**config.mk**
```make
export PLATFORM = asap7
export DESIGN_NAME = exe_mdu_ctrl
export DESIGN_NICKNAME = d
export VERILOG_FILES = /design/src/rtl/exe_mdu_ctrl.sv
export SDC_FILE = /design/constraint.sdc
export NUM_CORES = 1
export LEC_CHECK = 0
export BUFFER_PORTS_ARGS = -buffer_cell BUFx4_ASAP7_75t_R
export CORE_ASPECT_RATIO = 0.8
export CORE_UTILIZATION = 35
export CORNER = BC
export DETAILED_ROUTE_END_ITERATION = 10
export PLACE_DENSITY_LB_ADDON = 0.25
export SYNTH_ARGS = -nofsm -noshare
export SYNTH_HDL_FRONTEND = slang
export SYNTH_SLANG_ARGS = --single-unit
```
**constraint.sdc**
```tcl
# times in ps, capacitances in fF
create_clock -name cpu_clk -period 930 [get_ports cpu_clk]
set_input_delay 139.5 -clock cpu_clk [delete_from_list [all_inputs] [get_ports cpu_clk]]
set_output_delay 139.5 -clock cpu_clk [all_outputs]
set_load 10 [all_outputs]
```
**src/rtl/exe_mdu_ctrl.sv**
```systemverilog
// Iterative multiply/divide sequencer: radix-2 shift-add multiply, restoring divide, HI/LO result.
// Optional macro MDU_EARLY_OUT_EN: multiply exits CALC once the remaining multiplier bits are zero.
module exe_mdu_ctrl #(
  parameter int WIDTH = 32,
  parameter int CNT_W = 6
) (
  input  logic             cpu_clk,
  input  logic             cpu_rst,
  input  logic             mdu_i_start,
  input  logic [1:0]       mdu_i_op,
  input  logic [WIDTH-1:0] mdu_i_src1,
  input  logic [WIDTH-1:0] mdu_i_src2,
  input  logic             mdu_i_flush,
  output logic             mdu_o_stall_req,
  output logic             mdu_o_busy,
  output logic             mdu_o_done,
  output logic [WIDTH-1:0] mdu_o_hi,
  output logic [WIDTH-1:0] mdu_o_lo,
  output logic             mdu_o_dbz
);
  typedef enum logic [1:0] {S_IDLE, S_CALC, S_FIX, S_DONE} state_t;

  state_t           state_q, state_d;
  logic [CNT_W-1:0] cnt_q, cnt_d;
  logic [WIDTH-1:0] acc_q, acc_d, low_q, low_d, opb_q, opb_d;
  logic [WIDTH-1:0] hi_q, hi_d, lo_q, lo_d;
  logic [1:0]       op_q, op_d;
  logic             quo_neg_q, quo_neg_d, rem_neg_q, rem_neg_d;
  logic             done_q, done_d, dbz_q, dbz_d;

  logic             start_ok, in_signed, is_div, is_signed;
  logic [WIDTH-1:0] abs1, abs2, quo_fix, rem_fix;
  logic [WIDTH:0]   sum, shl, trial;
  logic [2*WIDTH-1:0] prod;

  function automatic logic [WIDTH-1:0] neg_w(input logic [WIDTH-1:0] x);
    return ~x + WIDTH'(1);
  endfunction

  function automatic logic [2*WIDTH-1:0] neg_2w(input logic [2*WIDTH-1:0] x);
    return ~x + (2*WIDTH)'(1);
  endfunction

  assign start_ok  = mdu_i_start & ~mdu_i_flush;
  assign in_signed = ~mdu_i_op[0];
  assign abs1      = (in_signed & mdu_i_src1[WIDTH-1]) ? neg_w(mdu_i_src1) : mdu_i_src1;
  assign abs2      = (in_signed & mdu_i_src2[WIDTH-1]) ? neg_w(mdu_i_src2) : mdu_i_src2;
  assign is_div    = op_q[1];
  assign is_signed = ~op_q[0];

  // One iteration of each algorithm; acc/low/opb are shared between multiply and divide.
  assign sum   = {1'b0, acc_q} + (low_q[0] ? {1'b0, opb_q} : '0);
  assign shl   = {acc_q, low_q[WIDTH-1]};
  assign trial = shl - {1'b0, opb_q};

  always_comb begin
    prod = {acc_q, low_q};
`ifdef MDU_EARLY_OUT_EN
    prod = prod >> (WIDTH - int'(cnt_q));
`endif
    if (is_signed & quo_neg_q) prod = neg_2w(prod);
    quo_fix = (is_signed & quo_neg_q) ? neg_w(low_q) : low_q;
    rem_fix = (is_signed & rem_neg_q) ? neg_w(acc_q) : acc_q;
  end

  always_comb begin
    state_d   = state_q;
    cnt_d     = cnt_q;
    acc_d     = acc_q;
    low_d     = low_q;
    opb_d     = opb_q;
    op_d      = op_q;
    quo_neg_d = quo_neg_q;
    rem_neg_d = rem_neg_q;
    hi_d      = hi_q;
    lo_d      = lo_q;
    dbz_d     = dbz_q;
    done_d    = 1'b0;
    case (state_q)
      S_IDLE: begin
        if (start_ok) begin
          op_d      = mdu_i_op;
          cnt_d     = '0;
          dbz_d     = 1'b0;
          quo_neg_d = in_signed & (mdu_i_src1[WIDTH-1] ^ mdu_i_src2[WIDTH-1]);
          rem_neg_d = in_signed & mdu_i_src1[WIDTH-1];
          acc_d     = '0;
          if (mdu_i_op[1] && mdu_i_src2 == '0) begin
            state_d = S_DONE;
            lo_d    = '1;
            hi_d    = mdu_i_src1;
            dbz_d   = 1'b1;
            done_d  = 1'b1;
          end else if (mdu_i_op[1]) begin
            state_d = S_CALC;
            low_d   = abs1;
            opb_d   = abs2;
          end else begin
            state_d = S_CALC;
            low_d   = abs2;
            opb_d   = abs1;
          end
        end
      end
      S_CALC: begin
        if (mdu_i_flush) begin
          state_d = S_IDLE;
        end else begin
          cnt_d = cnt_q + CNT_W'(1);
          if (cnt_q == CNT_W'(WIDTH - 1)) state_d = S_FIX;
          if (is_div) begin
            if (!trial[WIDTH]) begin
              acc_d = trial[WIDTH-1:0];
              low_d = {low_q[WIDTH-2:0], 1'b1};
            end else begin
              acc_d = shl[WIDTH-1:0];
              low_d = {low_q[WIDTH-2:0], 1'b0};
            end
          end else begin
            acc_d = sum[WIDTH:1];
            low_d = {sum[0], low_q[WIDTH-1:1]};
          end
`ifdef MDU_EARLY_OUT_EN
          // Remaining multiplier bits sit in the low WIDTH-cnt bits of low_q.
          if (!is_div && (low_q << cnt_q) == '0) begin
            acc_d   = acc_q;
            low_d   = low_q;
            cnt_d   = cnt_q;
            state_d = S_FIX;
          end
`endif
        end
      end
      S_FIX: begin
        if (mdu_i_flush) begin
          state_d = S_IDLE;
        end else begin
          if (is_div) begin
            hi_d = rem_fix;
            lo_d = quo_fix;
          end else begin
            {hi_d, lo_d} = prod;
          end
          state_d = S_DONE;
          done_d  = 1'b1;
        end
      end
      default: state_d = S_IDLE;
    endcase
  end

  always_ff @(posedge cpu_clk) begin
    if (cpu_rst) begin
      state_q   <= S_IDLE;
      cnt_q     <= '0;
      acc_q     <= '0;
      low_q     <= '0;
      opb_q     <= '0;
      op_q      <= '0;
      quo_neg_q <= 1'b0;
      rem_neg_q <= 1'b0;
      hi_q      <= '0;
      lo_q      <= '0;
      done_q    <= 1'b0;
      dbz_q     <= 1'b0;
    end else begin
      state_q   <= state_d;
      cnt_q     <= cnt_d;
      acc_q     <= acc_d;
      low_q     <= low_d;
      opb_q     <= opb_d;
      op_q      <= op_d;
      quo_neg_q <= quo_neg_d;
      rem_neg_q <= rem_neg_d;
      hi_q      <= hi_d;
      lo_q      <= lo_d;
      done_q    <= done_d;
      dbz_q     <= dbz_d;
    end
  end

  // Stall drops in DONE so the stalled instruction retires with HI/LO visible.
  assign mdu_o_stall_req = ((state_q == S_IDLE) & start_ok) | (state_q == S_CALC) | (state_q == S_FIX);
  assign mdu_o_busy      = (state_q != S_IDLE);
  assign mdu_o_done      = done_q;
  assign mdu_o_hi        = hi_q;
  assign mdu_o_lo        = lo_q;
  assign mdu_o_dbz       = dbz_q;
endmodule

```
After elaboration in Yosys (flattened, before gate mapping):

Index checks and enable logic that the tools add are counted.

* output and inout port bits: 68
* input port bits: 70
* register bits: 174

* reduce and logical (&&, ||, !) cells: 12
* $add $sub $neg: 8
* muxes and demuxes: 42
* bitwise logic cells: 19
* eq/ne operators: 9

Operators with widths (number)
* 32-bit 2-to-1 mux: 23
* 32-bit case mux with 2 select lines: 4
* 32-bit by 1-bit adder with 32-bit output, second input constant: 4
* 32-bit inverter: 4
* 64-bit by 1-bit adder with 64-bit output, second input constant: 1
* 64-bit 2-to-1 mux: 1
* 64-bit inverter: 1
* 32-bit by 32-bit adder with 33-bit output: 1
* 33-bit by 32-bit subtractor with 33-bit output: 1
* 32-bit zero test: 1
* 6-bit 2-to-1 mux: 2
* 6-bit case mux with 2 select lines: 1
* 2-bit 2-to-1 mux: 5
* 2-bit != test, second input constant: 5
* 4-bit AND reduction: 2
* 1-bit AND: 7
* 6-bit by 1-bit adder with 6-bit output, second input constant: 1
* 6-bit by 5-bit equality test with 1-bit output, second input constant: 1
* 2-bit case mux with 3 select lines: 1
* 3-bit AND reduction: 2
* 2-bit nonzero test: 3
* 1-bit 2-to-1 mux: 4
* 1-bit inverter: 4
* 2-bit AND reduction: 2
* 8 further kinds: 9

Logic depth before layout (Yosys ltp):

Gate-level depths: netlist of the first run.

* depth in word-level cells: 7
* depth in mapped cells: 19

Worst setup path before layout of the first run:

Ideal clock, no wire load.

* path kind: register to register
* start: register low_q[0]
* end: register acc_q[25]
* data arrival time: 473.1 ps
* library setup time: 15.4 ps
* cell stages (with the launch flop): 20
* setup slack: 441.5 ps
* data required time: 914.6 ps
* path buffers: 6
* path through: DFFHQNx1 BUFx2 BUFx2 BUFx2 BUFx2 BUFx2 BUFx2 OR3x1 FAx1 INVx1 OA21x2 OR3x1 AO21x1 AO21x1 OR4x1 AND3x1 OA222x2 XNOR2x2 AND3x1 AO221x1

* word-level cells in the longest chain between the ends: 5

RTL lines
* from (decl): line 25 `logic [WIDTH-1:0] acc_q, acc_d, low_q, low_d, opb_q, opb_d;`
* from (signal assigned): line 170 `low_q <= low_d;`
* 32-bit 2-to-1 mux: line 52 `assign sum = {1'b0, acc_q} + (low_q[0] ? {1'b0, opb_q} : '0);`
* 32-bit by 32-bit adder with 33-bit output: line 52
* 32-bit 2-to-1 mux: line 111 `if (is_div) begin`
* 32-bit 2-to-1 mux: line 106 `if (mdu_i_flush) begin`
* 32-bit case mux with 2 select lines: line 79 `case (state_q)`
* to (signal assigned): line 156 `acc_q <= '0;`
* to (signal assigned): line 169 `acc_q <= acc_d;`
* to (decl): line 25

Every way passes these cells. The select of a mux whose other input is x is not followed.
A chain may end at the register's enable or synchronous reset.

Worst setup path after layout of the first run:

* start: input port mdu_i_src2[3]
* end: register hi_q[0], in the netlist mdu_o_hi[0]

* word-level cells in the longest chain between the ends: 4

RTL lines
* from (decl): line 12 `input logic [WIDTH-1:0] mdu_i_src2,`
* 32-bit zero test: line 88 `if (mdu_i_op[1] && mdu_i_src2 == '0) begin`
* 1-bit logical AND: line 88
* 2-bit != test (no line)
* 4-bit AND reduction (no line)
* to (signal assigned): line 175 `hi_q <= hi_d;`
* to (decl): line 26 `logic [WIDTH-1:0] hi_q, hi_d, lo_q, lo_d;`

Every way passes these cells.

==> results of run 1 <==
## report_power, final
part	internal, mW	switching (mW)
Combinational	0.196	0.180
Sequential	0.304	0.0370
Clock	0.201	0.154
## worst max path at each step
stage,from,to,slack [ps],cells past startpoint
3_3_place_gp,mdu_i_src2[3],low_q[18]$_SDFFE_PP0P_,352,11
4_1_cts,mdu_i_src2[3],opb_q[16]$_SDFFE_PP0P_,417,11
2_1_floorplan,low_q[0]$_SDFFE_PP0P_,acc_q[25]$_SDFFE_PP0P_,442,19
3_5_place_dp,mdu_i_src2[3],low_q[18]$_SDFFE_PP0P_,347,11
5_1_grt,mdu_i_src2[3],mdu_o_hi[0]$_SDFFE_PP0P_,383,12
6_report,mdu_i_src2[3],mdu_o_hi[0]$_SDFFE_PP0P_,380,12
## critical path, stage by stage
cell and delay, ps:
BUFx4 17, OR5x1 42, OR5x1 47, OR3x1 35, OR4x1 41, OR3x1 34, NOR2x1 15, AND4x2 36
NOR2x2 44, AO21x1 41, AO21x1 16, OA211x2 25
## layout by cell type, fill, tap and decap left out, types with 7 or more instances in the layout
| cell type | n |
|---|---|
| OR3x1 | 114 |
| BUFx3 | 10 |
| AOI211x1 | 44 |
| DFFHQNx1 | 172 |
| BUFx4 | 137 |
| OAI21x1 | 25 |
| OA21x2 | 100 |
| AO22x1 | 13 |
| OR5x1 | 10 |
| AND2x2 | 171 |
| MAJx2 | 36 |
| OA211x2 | 166 |
| AO32x1 | 45 |
| AO221x1 | 26 |
| BUFx16f | 16 |
| OAI22x1 | 12 |
| XNOR2x2 | 214 |
| AND3x1 | 100 |
| AND4x1 | 38 |
| OR2x2 | 68 |
| AOI21x1 | 18 |
| OR4x1 | 17 |
| AND5x1 | 11 |
| INVx1 | 167 |
| NOR2x1 | 97 |
| AO21x1 | 222 |
| OA222x2 | 7 |
| XOR2x2 | 57 |
| NAND2x1 | 183 |
## final cells by class
class | instances | area share
Tap cell | 231 | 0.02320
Multi-Input combinational cell | 1830 | 0.6950
Clock buffer | 19 | 0.02058
Sequential cell | 174 | 0.1748
Timing Repair Buffer | 147 | 0.05116
Inverter | 169 | 0.02555
Clock inverter | 13 | 0.009690
## logic make-up after synthesis
| logic type | count (synthesis) |
|---|---|
| and+or+nand+nor | 822 |
| AOI/OAI and AO/OA | 699 |
| buffers and inverters | 370 |
| xor gates and xnor gates | 271 |
| DFF | 174 |
| adders and majority gates | 38 |
## state kept, by name, summed over array words and instances (netlist names)
signal      count
acc_q          32
low_q          32
mdu_o_hi       32
mdu_o_lo       32
opb_q          32
cnt_q           6
op_q            2
state_q         2
mdu_o_dbz       1
mdu_o_done      1
quo_neg_q       1
rem_neg_q       1
## per-stage QoR
stage          worst slack (ps)  cell area [um2]  power [mW]
6_report                  379.7            290.4       1.071
2_1_floorplan             441.5            275.0      0.6621
3_3_place_gp              352.0            281.6      0.7192
5_1_grt                   382.9            290.4       1.096
4_1_cts                   416.8            290.4       1.069
3_5_place_dp              346.5            281.6      0.7209
## layer usage
| metal | vias up | routed length (um) | global-route usage |
|---|---|---|---|
| M7 | - | 0 | 0 |
| M6 | 0 | 7 | 0 |
| M5 | 11 | 139 | 0.01934 |
| M1 | 8256 | - | - |
| M2 | 12862 | 3670 | 0.2899 |
| M3 | 1775 | 3685 | 0.1953 |
| M4 | 162 | 1215 | 0.05073 |
==> impl_metrics.ini, run 1 <==
[yosys]
synth_xor_area_frac = 0.1581
synth-seq-cells = 174
synthesis.nets = 2446
synth_compound_area_frac = 0.2876
yosysSeqAreaShare = 0.1845
netlist_top_cells_area = DFFHQNx1, XNOR2x2, AO21x1, OA211x2, NAND2x1
yosysTopAreaCell = DFFHQNx1
synthDistinctLibCells = 48
netlist_area_um2 = 275.0
yosysTopAreaCellShare = 0.1845
synthAdderAreaFrac = 0.01866
avgSynthCellArea_um2 = 0.1158
yosysWarnings = 1
netlist_instances = 2374
synth-main-ff-cell = DFFHQNx1
synth_comb_area_leader = compound AO/OA/AOI/OAI gates
yosysMostFrequentCell = AO21x1
synth_common_cells = AO21x1, XNOR2x2, BUFx2, NAND2x1, DFFHQNx1
synth_simple_gate_area_frac = 0.2696
async_flop_share = 0

[floorplanning]
core_area_um2 = 776.6
core.rowCount = 92
die_y_um = 27.07
die_w_um = 33.34
dieArea_um2 = 902.5
num_io_pins = 138
start_util = 0.3541

[global_route]
grt_pass1_wl_um = 12340
grt_max_degree = 66
grt_pass1_vias = 19280
grt.overflow.total = 0
grt_use_total = 0.1130

[clock_tree]
post_cts_resize_count = 0
clock_sinks = 174
clk_pin_slew_ps = 12
clock_latency_ps = 66
cts_hold_buf = 0
cts_root_buf = BUFx8
cts_setup_buffers = 0
cts_buffer_depth = 2
htreeDepth = 4
numCtsBuffers = 17
cts_tree = done

[finish]
num-fill-cells = 3730
finish.utilization = 0.3739
num_antenna_cells = 0
instances_no_fill = 2583
multi_input_area_um2 = 201.8
synthToLayoutAreaGrowth_pct = 5.604
layout-drive-gt1-share = 0.4349
num-nets-final = 2411
seqCellArea_um2 = 50.77

[status]
status = completed

[sta]
hold_violations = 0
period_minus_slack_ps = 550.3
fmax_ghz = 1.817
tightest_slew_ps = 292.4
tns_ps = 0
fin_crit_sh = 0.5917
finalClockSkew_ps = 7.393
relSlewSlack = 0.08634
rsz0062_at_grt = false
whs_ps = 40.89
slew_violations = 0
setup_viol = 0

[detailed_routing]
drt_iter0_markers = 666
wl_per_cell_um = 3.375
drcViolationCount = 0
viasPerCell = 8.930
drtAntennaViolNets = 0
drtPass1Iterations = 4
routed_wirelength_um = 8717
vias = 23066

[critical_path]
endpoint_kind = register
r2r_slack_ps = 439
arrival_ps = 606
worst-setup-path-type = in2reg
cp.required_ps = 986
critical_path_peak_fanout = 63
r2r_end = acc_q[24]$_SDFFE_PP0P_
ff2ff_path_depth = 12
cp-start-kind = primary input
reg2reg_from = low_q[0]$_SDFFE_PP0P_

[placed_design]
port_buffers = 137
dp_hpwl_um = 6725
placed_cells = 2551
place_congestion = 0.6332

[run]
cap_viol_max_count = 0

[hold_path]
min_to = mdu_o_hi[5]$_SDFFE_PP0P_
holdCritStartpoint = mdu_o_hi[5]$_SDFFE_PP0P_
holdPathStages = 1
hp-class = reg2reg

[power]
leakagePower_nw = 214.4
peakVddDrop_v = 0.002351
power.density_nw_per_um2 = 3688
Power figures use the tool's default switching activity.
==> inputs of run 2 (changes only) <==
- ABC_AREA: not set -> 1
- clock period: 930 -> 480 ps (I/O delays scaled with it)
==> run 2 against run 1 <==
Effect of this change: the run now ends with slew limit unresolved; sequential share of layout area fell by 2.3 points; register-to-register slack got worse by 340 ps; via count increased by 12%; largest power group unchanged; die area grew 15%; count of clock-buffer cells in the layout increased by 5; sequential power rose by 85%; largest cell class unchanged; synthesized area up 16%; synthesized cell count is 24% higher.
==> impl_metrics.ini, run 2 <==
[status]
status = complete, but fails checks
violations = slew limit

[sta]
hold_violations = 0
finalClockSkew_ps = 8.595
fmax_ghz = 2.605
rsz0062_at_grt = false
slew_violations = 7
tns_ps = 0
tightest_slew_ps = 325.9
setup_viol = 0
relSlewSlack = -0.01829
period_minus_slack_ps = 383.9
fin_crit_sh = 0.7997

[clock_tree]
clock_latency_ps = 66
numCtsBuffers = 17
cts_hold_buf = 0
clk_pin_slew_ps = 12
clock_sinks = 174
cts_setup_buffers = 0
cts_root_buf = BUFx8
cts_tree = done
post_cts_resize_count = 0
cts_buffer_depth = 2
htreeDepth = 4

[placed_design]
place_congestion = 0.6184
placed_cells = 3188
dp_hpwl_um = 8067
port_buffers = 137

[finish]
final_common_cell = INVx1
num-nets-final = 3031
finish.utilization = 0.3716
num_antenna_cells = 0
instances_no_fill = 3218
layout-drive-gt1-share = 0.2539
final_cell_mix = INVx1, NAND2x1, AOI21x1
num-fill-cells = 4765
synthToLayoutAreaGrowth_pct = 4.985

[critical_path]
reg2reg_from = low_q[0]$_SDFFE_PP0P_
r2r_end = acc_q[25]$_SDFFE_PP0P_
cp.required_ps = 527
cp-start-kind = register
arrival_ps = 431
critical_path_peak_fanout = 33
path_depth = 13
path_buf_inv = 2
endpoint_kind = register
cp-startpoint = low_q[0]$_SDFFE_PP0P_
slowest_delay_ps = 83
crit_chain = BUFx6f > OA21x2 > INVx1 > NAND2x2 > NOR2x2 > NAND2x1 > NOR2x1 > AND3x1 > NAND2x1 > AO21x1 > AOI21x1 > OAI21x1 > AOI21x1
worst-setup-path-type = reg2reg
crit_slowest_cell = DFFHQNx2
r2r_slack_ps = 96
cp_top_family = simple AND/OR/NAND/NOR gates
cp-endpoint = acc_q[25]$_SDFFE_PP0P_
ff2ff_path_depth = 13

[detailed_routing]
viasPerCell = 8.025
drcViolationCount = 0
drtPass1Iterations = 4
wl_m3_um = 4018
routed_wirelength_um = 9809
vias = 25826
wl_m2_um = 4486
route.m4.wl_um = 1196
drt_iter0_markers = 320
wl_per_cell_um = 3.048
drtAntennaViolNets = 0

[yosys]
async_flop_share = 0
netlist_top_cells_area = DFFHQNx1, AOI21x1, OAI21x1, NAND2x1, NOR2x1
yosysWarnings = 1
yosysSeqAreaShare = 0.1592
synth-seq-cells = 174
yosysMostFrequentCell = INVx1
netlist_instances = 2942
synthesis.nets = 3014
yosysTopAreaCellShare = 0.1592
avgSynthCellArea_um2 = 0.1084
synth-main-ff-cell = DFFHQNx1
synthDistinctLibCells = 45
synth_common_cells = INVx1, NAND2x1, AOI21x1, OAI21x1, NOR2x1
netlist_area_um2 = 318.8
yosysTopAreaCell = DFFHQNx1

[floorplanning]
start_util = 0.3540
die_w_um = 35.74
core.rowCount = 99
core_area_um2 = 900.7
die_y_um = 28.99
num_io_pins = 138
dieArea_um2 = 1036

[power]
power_mw = 2.103
leakagePower_nw = 231.2
peakVddDrop_v = 0.003377
power.density_nw_per_um2 = 6285

[global_route]
grt_pass1_wl_um = 13960
grt_pass1_vias = 21847
grt_use_total = 0.1121
grt_max_degree = 100
grt.overflow.total = 0

[hold_path]
hp-class = reg2reg

[run]
cap_viol_max_count = 0
## run 2: changes by cell type after synthesis, sizes merged, moves of 98 or more
cell   delta
AOI21   +317
INV     +234
NAND2   +185
NOR2    +202
OA211   -152
OAI21   +241
OR3      -98
XNOR2   -177
## run 2: metal layers
layer  part of all wire  global-route usage
M6                    0                   0
M7                    0                   0
M2                 0.46              0.3101
M4                 0.12             0.04015
M5                0.011             0.01162
M3                 0.41              0.1886
## run 2: worst min path at each step
stage	cells past startpoint	from	endpoint	slack, ps
3_3_place_gp	1	mdu_o_lo[31]$_SDFFE_PP0P_	mdu_o_lo[31]$_SDFFE_PP0P_	40
3_5_place_dp	1	mdu_o_lo[26]$_SDFFE_PP0P_	mdu_o_lo[26]$_SDFFE_PP0P_	40
5_1_grt	3	mdu_i_src1[5]	mdu_o_hi[5]$_SDFFE_PP0P_	40
6_report	1	mdu_o_lo[31]$_SDFFE_PP0P_	mdu_o_lo[31]$_SDFFE_PP0P_	41
2_1_floorplan	1	mdu_o_lo[26]$_SDFFE_PP0P_	mdu_o_lo[26]$_SDFFE_PP0P_	39
4_1_cts	3	mdu_i_src1[5]	mdu_o_hi[5]$_SDFFE_PP0P_	37
## run 2: cell families (layout without fill, tap and decap cells)
family	Yosys count	count (layout)	synth area share
compound gates	1050	1050	0.3593
flops	174	174	0.1592
simple gates	975	975	0.2895
buf+inv	576	604	0.1074
xor+xnor	165	165	0.08333
fa+ha+maj	2	2	0.001281
## run 2: area by class of cell
cell class | count | area (um2) | share of cell area
multi-input cells | 2192 | 233.8 | 0.6986
flip-flops and latches | 174 | 50.77 | 0.1517
inverters | 403 | 18.27 | 0.05458
repair buffers | 171 | 17.36 | 0.05188
well taps | 248 | 7.232 | 0.02161
clock buffers | 24 | 6.678 | 0.01995
clock inverters | 6 | 0.5540 | 0.001655
## run 2: through the flow
step / setup slack, ps / instance area, um2 / hold WS (ps)
2_1_floorplan: 188.4 / 318.8 / 39.07
4_1_cts: 112.8 / 334.7 / 36.54
3_3_place_gp: 95.05 / 327.2 / 40.42
5_1_grt: 90.68 / 334.7 / 39.53
6_report: 96.13 / 334.7 / 40.60
3_5_place_dp: 91.75 / 327.5 / 40.14
## run 2: power by group
group / leakage (nW) / switching [mW] / internal, mW
Combinational: 196 / 0.484 / 0.318
Clock: 7.06 / 0.266 / 0.403
Sequential: 28.6 / 0.0510 / 0.581
==> inputs of run 3 (changes only) <==
- clock period: 480 -> 335 ps (I/O delays scaled with it)
==> run 3 against run 2 <==
Effect of this change: combinational power rose by 51%; the run now ends clean; utilization rose by 1.3 points; global-route usage increased by 0.18 points; power rose by 47%; count of clock-buffer cells in the layout is the same; critical endpoint is now acc_q[26]$_SDFFE_PP0P_; critical path type unchanged.
==> impl_metrics.ini, run 3 (synthesis gave the netlist of run 2 again) <==
[sta]
rsz0062_at_grt = true
finalClockSkew_ps = 6.609
whs_ps = 18.89
tightest_slew_ps = 245.0
hold_violations = 0
slew_violations = 0
relSlewSlack = 0.2344
fmax_ghz = 3.060
setup_viol = 0
period_minus_slack_ps = 326.8
fin_crit_sh = 0.9754

[finish]
final_cell_mix = INVx1, NAND2x1, AOI21x1
layout-drive-gt1-share = 0.2834
synthToLayoutAreaGrowth_pct = 8.602
num_antenna_cells = 0
num-nets-final = 3150
final_common_cell = INVx1

[detailed_routing]
drcViolationCount = 0
drt_iter0_markers = 428
wl_m2_um = 4473
drtAntennaViolNets = 0
wl_m3_um = 4118
drtPass1Iterations = 4
vias = 26524
route.m4.wl_um = 1240
wl_per_cell_um = 2.982
routed_wirelength_um = 9957
viasPerCell = 7.944
top_layer = M5

[clock_tree]
cts_tree = done
clock_latency_ps = 65
clock_sinks = 174
numCtsBuffers = 17
cts_root_buf = BUFx8
htreeDepth = 4
clk_pin_slew_ps = 13
cts_buffer_depth = 2

[power]
leakagePower_nw = 247.5
power.density_nw_per_um2 = 8953
clkPwrFrac = 0.325
switching_power_mw = 1.170
p_int_mw = 1.930
p_sw_frac = 0.3775
power_frac_comb = 0.391
peakVddDrop_v = 0.004594
power_mw = 3.100
p_seq_frac = 0.284

[global_route]
grt_pass1_wl_um = 14160
grt_use_total = 0.1140
grt_max_degree = 59
grt.overflow.total = 0
grt_pass1_vias = 22410

[floorplanning]
core.rowCount = 99
start_util = 0.3540
die_y_um = 28.99
die_w_um = 35.74
num_io_pins = 138
core_area_um2 = 900.7
dieArea_um2 = 1036

[hold_path]
hp-class = in2reg
holdCritStartpoint = cpu_rst

[critical_path]
cp-start-kind = register
cp.required_ps = 383
worst-setup-path-type = reg2reg
cp-startpoint = low_q[0]$_SDFFE_PP0P_
endpoint_kind = register
arrival_ps = 375
reg2reg_from = low_q[0]$_SDFFE_PP0P_
critical_path_peak_fanout = 12

[status]
status = completed

[run]
cap_viol_max_count = 0

[placed_design]
place_congestion = 0.6273
port_buffers = 137
dp_hpwl_um = 8357
[run 3: power groups by stage]
stage / sequential [mW] / clock [mW] / combinational, mW
after floorplan: 0.885 / 0 / 1.02
after global placement: 0.904 / 0 / 1.20
after detailed placement: 0.904 / 0 / 1.20
after CTS: 0.880 / 1.01 / 1.20
after global routing: 0.881 / 1.03 / 1.25
final: 0.879 / 1.01 / 1.21
[run 3: per-stage QoR]
stage	setup WS, ps	cells	setup TNS (ps)	cell area, um2	util
final	8.243	3339	0	346.2	0.3844
after global routing	-0.1380	3339	-0.1380	346.2	0.3844
after CTS	6.995	3336	0	346.0	0.3841
after detailed placement	8.593	3304	0	338.3	0.3756
after global placement	10.85	3304	0	338.3	0.3756
after floorplan	43.37	2942	0	318.8	-
[run 3: critical path, cell delays in order, from the launching register on]
cell and delay, ps:
DFFHQNx2 57, BUFx6f 23, BUFx6f 19, NOR2x2 10, NAND2x1 13, INVx2 10
NOR2x1 15, NAND2x1 21, NOR2x1 21, AND2x2 25, NAND2x1 11, AOI21x1 15
INVx1 14, NAND3x1 9, AOI21x1 12, OAI21x1 11, AOI21x1 11
[run 3: repair_timing]
item,4_1_cts,5_1_grt
hold buffers,0,0
resized for setup,0,1
hold endpoints to repair,0,0
setup buffers,0,3
endpoints found under the setup margin,0,8
[run 3: area by class of cell]
class	count	area [um2]
well taps	248	7.232
fillers	4895	554.5
clock buffers	24	6.955
flip-flops and latches	174	50.77
repair buffers	290	28.42
multi-input cells	2192	233.8
clock inverters	8	0.7727
inverters	403	18.27
[run 3: layer usage]
metal | global-route usage | vias to the layer above
M1 | - | 9862
M2 | 0.3086 | 14847
M3 | 0.1946 | 1682
M4 | 0.04434 | 133
M5 | 0.01170 | 0
M6 | 0 | 0
M7 | 0 | -
[run 3: path summary, 6_finish.rpt]
| check | endpoint | slack [ps] | cells after the start |
|---|---|---|---|
| max | acc_q[26]$_SDFFE_PP0P_ | 8 | 16 |
| min | mdu_o_lo[31]$_SDFFE_PP0P_ | 19 | 2 |
| max reg2reg | acc_q[26]$_SDFFE_PP0P_ | 8 | 16 |
| min reg2reg | mdu_o_lo[31]$_SDFFE_PP0P_ | 41 | 1 |
